**src/rtl/multicycle_ctrl_if.sv**
```systemverilog
// Memory-port handshake between the multicycle control FSM and the
// unified instruction/data memory.
interface multicycle_ctrl_if;
    logic mem_req;
    logic mem_we;
    logic adr_src;
    logic mem_ready;

    modport master (
        output mem_req,
        output mem_we,
        output adr_src,
        input  mem_ready
    );

    modport slave (
        input  mem_req,
        input  mem_we,
        input  adr_src,
        output mem_ready
    );
endinterface

```
**src/rtl/multicycle_ctrl.sv**
```systemverilog
// Control FSM for the shared multicycle RISC-V datapath: sequences
// fetch/decode/execute/memory/writeback and arbitrates the memory port.
module multicycle_ctrl (
    input  logic              clk,
    input  logic              reset,
    input  logic [6:0]        op,
    input  logic              zero,
    multicycle_ctrl_if.master mem,
    output logic              pc_we,
    output logic              ir_we,
    output logic              reg_we,
    output logic [1:0]        alu_src_a,
    output logic [1:0]        alu_src_b,
    output logic [1:0]        alu_op,
    output logic [1:0]        result_src,
    output logic [2:0]        imm_src,
    output logic              retire,
    output logic              illegal
);

    localparam logic [6:0] OP_R   = 7'b0110011;
    localparam logic [6:0] OP_I   = 7'b0010011;
    localparam logic [6:0] OP_B   = 7'b1100011;
    localparam logic [6:0] OP_LUI = 7'b0110111;
    localparam logic [6:0] OP_SW  = 7'b0100011;
    localparam logic [6:0] OP_JAL = 7'b1101111;
    localparam logic [6:0] OP_LW  = 7'b0000011;

    localparam logic [2:0] IMM_I = 3'b000;
    localparam logic [2:0] IMM_S = 3'b001;
    localparam logic [2:0] IMM_B = 3'b010;
    localparam logic [2:0] IMM_U = 3'b011;
    localparam logic [2:0] IMM_J = 3'b100;

    typedef enum logic [3:0] {
        S_FETCH,
        S_DECODE,
        S_MEM_ADDR,
        S_MEM_RD,
        S_MEM_WB,
        S_MEM_WR,
        S_EXEC_R,
        S_EXEC_I,
        S_LUI,
        S_ALU_WB,
        S_BRANCH,
        S_JAL,
        S_TRAP
    } state_t;

    state_t state_q;
    state_t state_d;

    always_ff @(posedge clk) begin
        if (reset) begin
            state_q <= S_FETCH;
        end else begin
            state_q <= state_d;
        end
    end

    always_comb begin
        state_d     = state_q;
        pc_we       = 1'b0;
        ir_we       = 1'b0;
        reg_we      = 1'b0;
        mem.mem_req = 1'b0;
        mem.mem_we  = 1'b0;
        mem.adr_src = 1'b0;
        alu_src_a   = 2'b00;
        alu_src_b   = 2'b00;
        alu_op      = 2'b00;
        result_src  = 2'b00;
        imm_src     = IMM_I;
        retire      = 1'b0;
        illegal     = 1'b0;

        unique case (state_q)
            S_FETCH: begin
                mem.mem_req = 1'b1;
                alu_src_b   = 2'b10;
                result_src  = 2'b10;
                ir_we       = mem.mem_ready;
                pc_we       = mem.mem_ready;
                if (mem.mem_ready) begin
                    state_d = S_DECODE;
                end
            end
            S_DECODE: begin
                alu_src_a = 2'b01;
                alu_src_b = 2'b01;
                if (op == OP_B) begin
                    imm_src = IMM_B;
                end else if (op == OP_JAL) begin
                    imm_src = IMM_J;
                end
                if (op == OP_LW || op == OP_SW) begin
                    state_d = S_MEM_ADDR;
                end else if (op == OP_R) begin
                    state_d = S_EXEC_R;
                end else if (op == OP_I) begin
                    state_d = S_EXEC_I;
                end else if (op == OP_LUI) begin
                    state_d = S_LUI;
                end else if (op == OP_B) begin
                    state_d = S_BRANCH;
                end else if (op == OP_JAL) begin
                    state_d = S_JAL;
                end else begin
                    state_d = S_TRAP;
                end
            end
            S_MEM_ADDR: begin
                alu_src_a = 2'b10;
                alu_src_b = 2'b01;
                imm_src   = (op == OP_SW) ? IMM_S : IMM_I;
                state_d   = (op == OP_LW) ? S_MEM_RD : S_MEM_WR;
            end
            S_MEM_RD: begin
                mem.adr_src = 1'b1;
                mem.mem_req = 1'b1;
                if (mem.mem_ready) begin
                    state_d = S_MEM_WB;
                end
            end
            S_MEM_WB: begin
                result_src = 2'b01;
                reg_we     = 1'b1;
                retire     = 1'b1;
                state_d    = S_FETCH;
            end
            S_MEM_WR: begin
                mem.adr_src = 1'b1;
                mem.mem_req = 1'b1;
                mem.mem_we  = 1'b1;
                retire      = mem.mem_ready;
                if (mem.mem_ready) begin
                    state_d = S_FETCH;
                end
            end
            S_EXEC_R: begin
                alu_src_a = 2'b10;
                alu_op    = 2'b10;
                state_d   = S_ALU_WB;
            end
            S_EXEC_I: begin
                alu_src_a = 2'b10;
                alu_src_b = 2'b01;
                alu_op    = 2'b10;
                state_d   = S_ALU_WB;
            end
            S_LUI: begin
                alu_src_a = 2'b11;
                alu_src_b = 2'b01;
                imm_src   = IMM_U;
                state_d   = S_ALU_WB;
            end
            S_ALU_WB: begin
                reg_we  = 1'b1;
                retire  = 1'b1;
                state_d = S_FETCH;
            end
            S_BRANCH: begin
                alu_src_a = 2'b10;
                alu_op    = 2'b01;
                pc_we     = zero;
                retire    = 1'b1;
                state_d   = S_FETCH;
            end
            S_JAL: begin
                // PC <- ALUOut (target), ALUOut <- OldPC + 4 (link)
                alu_src_a = 2'b01;
                alu_src_b = 2'b10;
                pc_we     = 1'b1;
                state_d   = S_ALU_WB;
            end
            default: begin
                illegal = 1'b1;
                state_d = S_TRAP;
            end
        endcase

        // Reset kills any pending request and write in the same cycle
        if (reset) begin
            pc_we       = 1'b0;
            ir_we       = 1'b0;
            reg_we      = 1'b0;
            mem.mem_req = 1'b0;
            mem.mem_we  = 1'b0;
            retire      = 1'b0;
            illegal     = 1'b0;
        end
    end

endmodule

```
**src/flat_wrapper.sv**
```systemverilog
// flat-port wrapper written by rule: the top's interface ports become plain ports
module multicycle_ctrl_flat 
  (clk, reset, op, zero, pc_we, ir_we, reg_we, alu_src_a, alu_src_b, alu_op, result_src, imm_src, retire, illegal, mem_mem_req, mem_mem_we, mem_adr_src, mem_mem_ready);
  multicycle_ctrl_if mem_i ();
  input  logic clk;
  input  logic reset;
  input  logic [6:0] op;
  input  logic zero;
  output logic pc_we;
  output logic ir_we;
  output logic reg_we;
  output logic [1:0] alu_src_a;
  output logic [1:0] alu_src_b;
  output logic [1:0] alu_op;
  output logic [1:0] result_src;
  output logic [2:0] imm_src;
  output logic retire;
  output logic illegal;
  output wire logic [$bits(mem_i.mem_req)-1:0] mem_mem_req;
  output wire logic [$bits(mem_i.mem_we)-1:0] mem_mem_we;
  output wire logic [$bits(mem_i.adr_src)-1:0] mem_adr_src;
  input wire logic [$bits(mem_i.mem_ready)-1:0] mem_mem_ready;
  assign mem_mem_req = mem_i.mem_req;
  assign mem_mem_we = mem_i.mem_we;
  assign mem_adr_src = mem_i.adr_src;
  assign mem_i.mem_ready = mem_mem_ready;
  multicycle_ctrl u_core (.clk(clk), .reset(reset), .op(op), .zero(zero), .mem(mem_i), .pc_we(pc_we), .ir_we(ir_we), .reg_we(reg_we), .alu_src_a(alu_src_a), .alu_src_b(alu_src_b), .alu_op(alu_op), .result_src(result_src), .imm_src(imm_src), .retire(retire), .illegal(illegal));
endmodule
```
**config.mk**
```make
export PLATFORM = asap7
export DESIGN_NAME = multicycle_ctrl_flat
export DESIGN_NICKNAME = d
export VERILOG_FILES = /design/src/rtl/multicycle_ctrl_if.sv /design/src/rtl/multicycle_ctrl.sv /design/src/flat_wrapper.sv
export SDC_FILE = /design/constraint.sdc
export NUM_CORES = 1
export LEC_CHECK = 0
export ABC_AREA = 1
export ABC_CLOCK_PERIOD_IN_PS = 495
export BUFFER_PORTS_ARGS = -buffer_cell BUFx4_ASAP7_75t_R
export CAP_MARGIN = 20
export CELL_PAD_IN_SITES_DETAIL_PLACEMENT = 1
export CELL_PAD_IN_SITES_GLOBAL_PLACEMENT = 1
export CORE_UTILIZATION = 37
export CORNER = WC
export CTS_CLUSTER_DIAMETER = 20
export DETAILED_ROUTE_END_ITERATION = 7
export PLACE_DENSITY_LB_ADDON = 0.1
export SLEW_MARGIN = 10
export SYNTH_ARGS = -nofsm -noshare
export SYNTH_HDL_FRONTEND = slang
export SYNTH_SLANG_ARGS = --single-unit
```
**constraint.sdc**
```tcl
# times in ps, capacitances in fF
create_clock -name clk -period 495 [get_ports clk]
set_clock_uncertainty 10 [all_clocks]
set_input_delay 49.5 -clock clk [delete_from_list [all_inputs] [get_ports clk]]
set_output_delay 49.5 -clock clk [all_outputs]
set_load 1 [all_outputs]
```
* Word-level counts from Yosys, hierarchy flattened
Index checks and enable logic that the tools add are counted.
Operators by class: order comparisons 0, $mul 0, reduce and logical (&&, ||, !) cells 14, eq/ne operators 21, shift-type cells 0, add/subtract/negate cells 0, div/mod/pow operators 0, muxes and demuxes 34, bitwise operators 0
Operator list (number):
- $mux W4 | 8
- $pmux W4 S7 | 1
- $eq A7 B6 Y1 const B | 3
- $eq A4 B3 Y1 const B | 4
- $eq A4 B4 Y1 const B | 4
- $eq A7 B7 Y1 const B | 2
- $mux W1 | 14
- $mux W3 | 4
- $pmux W2 S2 | 3
- $reduce_or A12 Y1 | 1
- $reduce_or A4 Y1 | 3
- $reduce_or A2 Y1 | 5
- $pmux W3 S3 | 1
- $eq A4 B2 Y1 const B | 2
- $eq A7 B2 Y1 const B | 1
- $eq A7 B5 Y1 const B | 1
- $ne A2 B2 Y1 const B | 3
- $pmux W2 S3 | 1
- $reduce_or A3 Y1 | 2
- $eq A4 B1 Y1 const B | 1
- $logic_not A4 Y1 | 1
- $pmux W1 S3 | 1
- $reduce_and A3 Y1 | 1
- $pmux W1 S2 | 1
- $logic_or A1 B1 Y1 | 1
Word-level totals: latch bits 0, output and inout bits 19, bits in read-only memories 0, input bits 11, flip-flop bits (word level) 4, memories kept 0, word-level logic and storage cells 70, RAM bits 0

* Longest topological paths before layout
Gate-level depths: netlist of run 1.
depth after elaboration 8, mapped depth 8, gate-level depth less buffers 8

* Worst setup path after synthesis of run 1
OpenSTA, ideal clock, no wires.
kind flip-flop to output port, from reg u_core.state_q[3], to out alu_src_a[1], slack 114.2 ps, cell stages (with the launch flop) 5, arrival time 321.3 ps, buffers on the path 0, required time 435.5 ps, cell sequence DFFHQNx1 NAND2x1 NOR2x1 AO21x1 OR3x1
Between the ends: cells in the longest elaborated chain, start to end 3, elaborated cells between the ends (all ways) 10, classes of those cells 7 x eq/ne; 1 x mux; 2 x reduce/logical
RTL lines:
- start, declared | line multicycle_ctrl.sv:51 | state_t state_q;
- start signal, assigned | line multicycle_ctrl.sv:58 | state_q <= state_d;
- $eq A4 B2 Y1, or another cell as far along | line multicycle_ctrl.sv:78 | unique case (state_q)
- $reduce_or A4 Y1 (no line) or $reduce_or A2 Y1 (tied branches)
- $pmux W2 S3 (*) | line multicycle_ctrl.sv:78
- end, declared | line flat_wrapper.sv:12 | output logic [1:0] alu_src_a;
Every way passes the cells marked *; elsewhere a longest branch is shown, timed or not.

* Worst setup path in the final report of run 1
from reg u_core.state_q[2], to out pc_we
Between the ends: cells in the longest elaborated chain, start to end 3, elaborated cells between the ends (all ways) 5, classes of those cells 2 x eq/ne; 2 x mux; 1 x reduce/logical
RTL lines:
- $eq A4 B4 Y1 or $logic_not A4 Y1 (tied branches) | line multicycle_ctrl.sv:78
- $pmux W1 S3 (*) | line multicycle_ctrl.sv:78
- $mux W1 (*) | line multicycle_ctrl.sv:184 | if (reset) begin
- end, declared | line flat_wrapper.sv:9 | output logic pc_we;
Marks and branches as above.

==> results of run 1 <==
## worst max-delay path: stages, from the launching register on
cell	delay (ps)
DFFHQNx1	117
INVx3	44
NOR2x2	33
INVx1	26
NOR2x1	30
AO21x1	40
AO21x2	36
BUFx4	40
## layer usage
metal,vias to the layer above,wire length (um)
M1,400,-
M2,501,110
M3,43,107
M4,20,14
M5,0,18
M6,0,0
M7,-,0
## worst max path at each step
stage | from | end | slack (ps)
global placement | u_core.state_q[3] | alu_src_b[0] | 69
finish | u_core.state_q[2] | pc_we | 18
detailed placement | u_core.state_q[3] | alu_src_b[0] | 59
global route | u_core.state_q[2] | pc_we | 1
floorplan | u_core.state_q[3] | alu_src_a[1] | 114
CTS | u_core.state_q[3] | alu_src_b[0] | 0.5
## stage by stage
stage | instances | util [%]
after floorplan | 106 | -
after global placement | 170 | 53.5
after detailed placement | 170 | 53.5
after CTS | 173 | 54.3
after global routing | 173 | 54.5
final | 173 | 54.5
## power groups by stage
| stage | logic, mW | registers [mW] | clock network [mW] |
|---|---|---|---|
| after floorplan | 0.0642 | 0.0183 | 0 |
| after global placement | 0.0923 | 0.0187 | 0 |
| after detailed placement | 0.0931 | 0.0189 | 0 |
| after CTS | 0.0933 | 0.0187 | 0.00801 |
| after global routing | 0.0977 | 0.0197 | 0.00837 |
| final | 0.0927 | 0.0194 | 0.00786 |
## what timing repair did
| item | CTS | global route |
|---|---|---|
| setup endpoints to repair | 0 | 2 |
| setup buffers | 0 | 0 |
| gates resized for setup | 0 | 1 |
## cell families (layout without fill, tap and decap cells)
kind of cell    count (synthesis)  in the layout
compound gates                 21             21
buf+inv                        18             47
flops                           4              4
simple gates                   63             63
## area by class of cell
class	instances	share of cell area (%)
Inverter	15	5.22
Timing Repair Buffer	29	19.6
Clock buffer	3	1.45
Sequential cell	4	7.73
Multi-Input combinational cell	84	58.6
Tap cell	38	7.34
## cell usage in the layout, fill, tap and decap left out, drive strengths merged
cell type  synthesis  layout
NOR2              20      20
NAND3              3       3
AOI22              1       1
NOR3               3       3
AO21               6       6
OA31               1       1
OA21               1       1
AND3               3       3
AND5               1       1
AO32               1       1
DFFHQN             4       4
BUF                3      32
INV               15      15
NAND2             18      18
OR3                5       5
AND2              10      10
AOI21              6       6
OAI21              5       5
==> results.json, run 1 <==
{
  "status": "finished, final reports clean",
  "fp.dieH_um": 7.45,
  "final-setup-viol-count": 0,
  "fmax_ghz": 2.10,
  "fin_hold_ws_ps": 18.5,
  "min_period_ps": 477,
  "setup_tns_ps": 0,
  "p_leak_nw": 213,
  "slew_headroom_pct": 59.7,
  "hpwl_um": 224,
  "regMostFlops": "u_core.state_q",
  "syn_to_final_growth_pct": 37.4,
  "power.total_mw": 0.120,
  "rr_worst_depth": 8,
  "ys_ff_latch": 4,
  "syn_area_sq_um": 11.0,
  "p_sw_mw": 0.0546,
  "grt_use_m4_pct": 1.38,
  "synth_compound_area_share_pct": 21.9,
  "ant_nets": 0,
  "drv_slew": 0,
  "clock_sinks": 4,
  "design.core.area_sq_um": 27.7,
  "largest_registers": "u_core.state_q x4",
  "io_pins": 30,
  "top_usage_layer": "M2",
  "maxCapViolCount": 0,
  "initial_core_util_pct": 39.6,
  "grtUsagem3_pct": 10.3,
  "peakVddDrop_uv": 3490,
  "worstMarginPinSlew_ps": 129,
  "stdcell_area_sq_um": 15.1,
  "synth_xor_area_share_pct": 0,
  "wl_um": 251,
  "via_per_inst": 5.57,
  "reg2reg_setup_slack_ps": 130,
  "yosysWarningCount": 1,
  "drt_iter0_drc": 3,
  "worstSetupPathType": "flop to output pin",
  "postSynth.asyncResetShare_pct": 0,
  "min_path_type": "input pin to flop",
  "cts-root-buf": "BUFx2",
  "grt_setup_unrepaired": "no",
  "finalHoldViolations": 0,
  "grt_pass1_vias": 995,
  "layout-drive-gt1-share_pct": 42.2,
  "largest_reg_flops": 4,
  "r2r_start": "u_core.state_q[3]",
  "dpl_cell_area_sq_um": 14.8,
  "min_path_cells": 2,
  "synthDistinctLibCells": 26,
  "internal_power_mw": 0.0652,
  "clkLatencyLatePin_ps": 52,
  "syn_nets": 117,
  "grtUsageTotal_pct": 5.84,
  "arrival_ps": 418,
  "io_buffers": 29,
  "ctsHoldBuffers": 0,
  "yosysTopAreaCell": "NOR2x1",
  "clk_path_buf_depth": 2,
  "yosysTopAreaCellShare_pct": 13.5,
  "period_share_pct": 96.4,
  "cts_tree": "built",
  "remaining_drc_errors": 0,
  "synth_comb_area_leader": "simple AND/OR/NAND/NOR gates",
  "synth-simple-area-share_pct": 58.2,
  "syn_inst": 106,
  "seqPwrFrac_pct": 16.1,
  "regArea_sq_um": 1.17,
  "ys_seq_area_share_pct": 10.6,
  "powerDensity_mw_per_mm2": 7950,
  "synth_fa_ha_area_share_pct": 0,
  "clk_pin_slew_ps": 16,
  "gp_congestion": 0.465,
  "cts_buffers": 3,
  "worstHoldStart": "reset",
  "synth.most_common_cell": "NOR2x1",
  "min_to": "u_core.state_q[3]",
  "multi_input_area_sq_um": 8.85,
  "postSynthAreaPerCell_sq_um": 0.104,
  "fin_nets": 148,
  "detail_route.first_pass.iterations": 2,
  "crit_required_ps": 436,
  "htreeDepth": 1,
  "diodes": 0,
  "synth_commonest_cells": "NOR2x1 (17), NAND2x1 (15), INVx1 (10)",
  "synth_area_leaders": "NOR2x1 (14%), NAND2x1 (12%), DFFHQNx1 (11%)",
  "routedWlPerCell_um": 1.45,
  "reg2reg_to": "u_core.state_q[1]",
  "synthFlopType": "DFFHQNx1",
  "route.vias.total": 964,
  "fillers": 233,
  "grt_pass1_wl_um": 430,
  "gr-total-overflow": 0,
  "row_count": 19,
  "p_clk_share_pct": 6.6,
  "cp_max_fo": 7,
  "sw_frac_of_total_pct": 45.5,
  "die_width_um": 7.45,
  "dp_worst_setup_slack_ps": 59.0,
  "design.die.area_sq_um": 55.5,
  "grtUsagem2_pct": 13.8,
  "cp-start-kind": "flop",
  "setup_slack_ps": 17.8,
  "cp-end-kind": "output pin",
  "comb_power_share_pct": 77.3,
  "grt_max_degree": 8
}
No activity file was read; power rests on OpenSTA's default activity.
==> inputs of run 2 (changes only) <==
--- a/config.mk
+++ b/config.mk
@@ -16,6 +16,7 @@
 export CTS_CLUSTER_DIAMETER = 20
 export DETAILED_ROUTE_END_ITERATION = 7
 export PLACE_DENSITY_LB_ADDON = 0.1
+export REMOVE_ABC_BUFFERS = 1
 export SLEW_MARGIN = 10
 export SYNTH_ARGS = -nofsm -noshare
 export SYNTH_HDL_FRONTEND = slang
==> results.json, run 2 (synthesis results as in run 1) <==
{
  "status": "finished, final reports clean",
  "cts_tree": "built",
  "cp-start-kind": "flop",
  "cp-end-kind": "output pin",
  "syn_to_final_growth_pct": 37.4,
  "min_path_type": "input pin to flop",
  "wl_um": 239,
  "period_share_pct": 96.5,
  "min_period_ps": 477,
  "cts_resized": 0,
  "grt_pass1_vias": 928,
  "grtUsageTotal_pct": 5.51,
  "crit_slowest_cell": "DFFHQNx1",
  "design.core.area_sq_um": 27.7,
  "finalHoldViolations": 0,
  "io_pins": 30,
  "cp_slowest_stage_delay_ps": 117,
  "design.die.area_sq_um": 55.5,
  "routedWlPerCell_um": 1.38,
  "via_per_inst": 5.47,
  "multi_input_area_sq_um": 8.85,
  "p_leak_nw": 213,
  "hpwl_um": 219,
  "fmax_ghz": 2.09,
  "cts_buffers": 3,
  "row_count": 19,
  "powerDensity_mw_per_mm2": 7910,
  "regArea_sq_um": 1.17,
  "diodes": 0,
  "fillers": 225,
  "detail_route.first_pass.iterations": 2,
  "crit_required_ps": 436,
  "remaining_drc_errors": 0,
  "gr-total-overflow": 0,
  "m4_length_um": 15,
  "clk_pin_slew_ps": 15,
  "io_buffers": 29,
  "r2r_start": "u_core.state_q[2]",
  "final-setup-viol-count": 0,
  "peakVddDrop_uv": 3390,
  "postCtsSetupRepairBufs": 0,
  "final_common_cell": "BUFx4",
  "fin_hold_ws_ps": 21.5,
  "clock_sinks": 4,
  "cp_num_buf_inv": 3,
  "regMostFlops": "u_core.state_q",
  "initial_core_util_pct": 39.6,
  "ant_nets": 0,
  "grt_max_degree": 8,
  "worstHoldStart": "reset",
  "clkLatencyLatePin_ps": 51,
  "die_width_um": 7.45,
  "min_to": "u_core.state_q[1]",
  "min_path_cells": 2,
  "worstMarginPinSlew_ps": 126,
  "clk_path_buf_depth": 2,
  "setup_tns_ps": 0,
  "cp_top_family": "flip-flops",
  "drv_slew": 0,
  "largest_reg_flops": 4,
  "route.vias.total": 947,
  "fp.dieH_um": 7.45,
  "grt_setup_unrepaired": "no",
  "fin_nets": 148,
  "cts-root-buf": "BUFx2",
  "arrival_ps": 418,
  "layout_common_cells": "BUFx4 (29), NOR2x1 (17), NAND2x1 (14), INVx1 (10), AND2x2 (9)",
  "slew_headroom_pct": 60.8,
  "rr_worst_depth": 7,
  "maxCapViolCount": 0,
  "gp_congestion": 0.460,
  "largest_registers": "u_core.state_q x4",
  "grt_pass1_wl_um": 410,
  "layout-drive-gt1-share_pct": 42.2,
  "htreeDepth": 1,
  "cp_max_fo": 7,
  "drt_iter0_drc": 6,
  "wl_m3_um": 103,
  "reg2reg_setup_slack_ps": 131,
  "crit_chain": "INVx3 > NOR2x2 > INVx1 > NOR2x1 > AO21x1 > AO21x2 > BUFx4",
  "wl_m2_um": 103,
  "ctsHoldBuffers": 0,
  "reg2reg_to": "u_core.state_q[0]",
  "worstSetupPathType": "flop to output pin"
}
run 2: per-stage QoR:
stage          instance area (sq um)  std cells  setup WS, ps  util [%]  power [mW]
2_1_floorplan                   10.7        103           114         -      0.0815
3_3_place_gp                    14.8        170          68.7      53.5       0.111
3_5_place_dp                    14.8        170          63.0      53.5       0.112
4_1_cts                         15.0        173          5.68      54.3       0.120
5_1_grt                         15.1        173         0.761      54.5       0.125
6_report                        15.1        173          17.5      54.5       0.119
run 2: how the worst max path moves through the flow:
stage                      start            to  slack (ps)  depth (start not counted)
4_1_cts        u_core.state_q[3]  alu_src_a[1]           6                          5
6_report       u_core.state_q[2]         pc_we          18                          7
3_5_place_dp   u_core.state_q[3]  alu_src_a[1]          63                          5
3_3_place_gp   u_core.state_q[3]  alu_src_b[0]          69                          5
2_1_floorplan  u_core.state_q[3]  alu_src_a[1]         114                          4
5_1_grt        u_core.state_q[2]         pc_we         0.8                          7
run 2: final cells by class:
cell class	instances	area share, %
Sequential cell	4	7.73
Inverter	15	5.22
Clock buffer	3	1.45
Multi-Input combinational cell	84	58.6
Tap cell	38	7.34
Timing Repair Buffer	29	19.6
run 2: power by group:
part / switching, mW / total (mW) / internal [mW]
logic: 0.0444 / 0.0924 / 0.0478
registers: 0.00659 / 0.0192 / 0.0126
clock network: 0.00305 / 0.00779 / 0.00474
total: 0.0540 / 0.119 / 0.0652
run 2: routing by layer:
layer / share of wire [%] / GRT usage (%) / vias to the layer above
M2: 43 / 13.2 / 481
M1: - / - / 400
M4: 6.3 / 0.942 / 19
M5: 7.1 / 3.03 / 0
M6: 0 / 0 / 0
M3: 43 / 9.78 / 47
M7: 0 / 0 / -
==> inputs of run 3 (changes only) <==
--- a/config.mk
+++ b/config.mk
@@ -6,7 +6,7 @@
 export NUM_CORES = 1
 export LEC_CHECK = 0
 export ABC_AREA = 1
-export ABC_CLOCK_PERIOD_IN_PS = 495
+export ABC_CLOCK_PERIOD_IN_PS = 450
 export BUFFER_PORTS_ARGS = -buffer_cell BUFx4_ASAP7_75t_R
 export CAP_MARGIN = 20
 export CELL_PAD_IN_SITES_DETAIL_PLACEMENT = 1
==> constraint.sdc (replaced) <==
# times in ps, capacitances in fF
create_clock -name clk -period 450 [get_ports clk]
set_clock_uncertainty 10 [all_clocks]
set_input_delay 45 -clock clk [delete_from_list [all_inputs] [get_ports clk]]
set_output_delay 45 -clock clk [all_outputs]
set_load 1 [all_outputs]
==> results.json, run 3 (synthesis results as in run 1) <==
{
  "initial_core_util_pct": 39.6,
  "final_common_cell": "BUFx4",
  "top_layer": "M5",
  "cts_buffers": 3,
  "finalHoldViolations": 0,
  "arrival_ps": 380,
  "critical_path.startpoint": "u_core.state_q[3]",
  "slew_headroom_pct": 69.2,
  "row_count": 19,
  "io_pins": 30,
  "cp-start-kind": "flop",
  "p_clk_share_pct": 6.2,
  "layout-drive-gt1-share_pct": 46.0,
  "grt_setup_unrepaired": "no",
  "regArea_sq_um": 1.20,
  "cts-root-buf": "BUFx2",
  "fmax_ghz": 2.30,
  "worstSetupPathType": "flop to output pin",
  "clkLatencyLatePin_ps": 51,
  "hpwl_um": 221,
  "p_sw_mw": 0.0607,
  "worstMarginPinSlew_ps": 98.7,
  "drt_iter0_drc": 23,
  "multi_input_area_sq_um": 8.85,
  "diodes": 0,
  "grt_pass1_vias": 976,
  "cp-end-kind": "output pin",
  "p_leak_nw": 222,
  "io_buffers": 29,
  "ant_nets": 0,
  "wl_um": 245,
  "wl_m2_um": 101,
  "clk_path_buf_depth": 2,
  "design.core.area_sq_um": 27.7,
  "syn_to_final_growth_pct": 41.2,
  "detail_route.first_pass.iterations": 2,
  "regMostFlops": "u_core.state_q",
  "peakVddDrop_uv": 3320,
  "min_path_type": "input pin to flop",
  "drv_slew": 0,
  "maxCapViolCount": 0,
  "remaining_drc_errors": 0,
  "sw_frac_of_total_pct": 44.5,
  "routedWlPerCell_um": 1.38,
  "fin_nets": 152,
  "clk_pin_slew_ps": 16,
  "final-setup-viol-count": 0,
  "via_per_inst": 5.41,
  "layout_common_cells": "BUFx4 (29), NOR2x1 (17), NAND2x1 (14), AND2x2 (9), INVx1 (9)",
  "grt_pass1_wl_um": 434,
  "design.die.area_sq_um": 55.5,
  "route.vias.total": 958,
  "r2r_start": "u_core.state_q[2]",
  "grtUsageTotal_pct": 5.81,
  "fillers": 229,
  "wl_m3_um": 109,
  "period_share_pct": 96.7,
  "cp_max_fo": 6,
  "cts_tree": "built",
  "status": "finished, final reports clean",
  "htreeDepth": 1,
  "fp.dieH_um": 7.45,
  "min_period_ps": 435,
  "worstHoldStart": "reset",
  "largest_reg_flops": 4,
  "internal_power_mw": 0.0755,
  "m4_length_um": 18,
  "powerDensity_mw_per_mm2": 8800,
  "grt_max_degree": 8,
  "seqPwrFrac_pct": 14.9,
  "die_width_um": 7.45,
  "comb_power_share_pct": 78.9,
  "setup_tns_ps": 0,
  "fin_hold_ws_ps": 16.2,
  "gp_congestion": 0.458,
  "gr-total-overflow": 0,
  "largest_registers": "u_core.state_q x4",
  "clock_sinks": 4,
  "crit_required_ps": 395
}
## run 3: cell count changes in the layout (fill, tap and decap cells not counted)
cell      change
DFFHQNx2      +2
INVx2         +1
DFFHQNx1      -2
INVx1         -1
BUFx6f        +1
BUFx2         +3
## run 3: final cells by class
class	count	share of cell area (%)
multi-input combinational	84	57.1
timing repair buffer	33	21.4
sequential	4	7.71
tap	38	7.15
inverter	15	5.17
clock buffer	3	1.41
## run 3: power groups by stage
stage | clock (mW) | combinational [mW] | sequential, mW
after global routing | 0.00914 | 0.114 | 0.0205
after floorplan | 0 | 0.0695 | 0.0201
after detailed placement | 0 | 0.104 | 0.0208
after CTS | 0.00864 | 0.104 | 0.0218
final | 0.00848 | 0.108 | 0.0203
after global placement | 0 | 0.103 | 0.0206
## run 3: layer usage
layer  up-vias  track usage, %
M6           0               0
M7           -               0
M5           0            2.66
M4          19            1.81
M1         408               -
M3          45            10.6
M2         486            13.4
## run 3: worst max-delay path: stages (launching register included)
cell,delay (ps)
DFFHQNx2,122
INVx4,29
NOR2x2,26
AND2x2,35
AO21x1,39
OA31x2,37
BUFx4,40
## run 3: repair_timing
action | in CTS | in global routing
gates resized for setup | 3 | 1
hold buffers | 0 | 0
setup buffers | 0 | 2
setup endpoints to repair | 5 | 4
## run 3: final timing paths
check	slack, ps	cells after the start	end
worst min register to register	130	3	u_core.state_q[3]
worst max register to register	82	7	u_core.state_q[0]
worst max-delay path	15	6	retire
worst min-delay path	16	2	u_core.state_q[3]
## run 3: through the flow
step | worst slack [ps] | util [%] | total power [mW] | instance area, sq um | instances
finish | 14.7 | 55.9 | 0.136 | 15.5 | 177
global route | 1.03 | 55.9 | 0.143 | 15.5 | 177
CTS | 1.16 | 55.1 | 0.135 | 15.3 | 175
detailed placement | 41.6 | 54.0 | 0.125 | 15.0 | 172
global placement | 46.5 | 54.0 | 0.123 | 15.0 | 172
floorplan | 73.7 | - | 0.0896 | 10.7 | 103
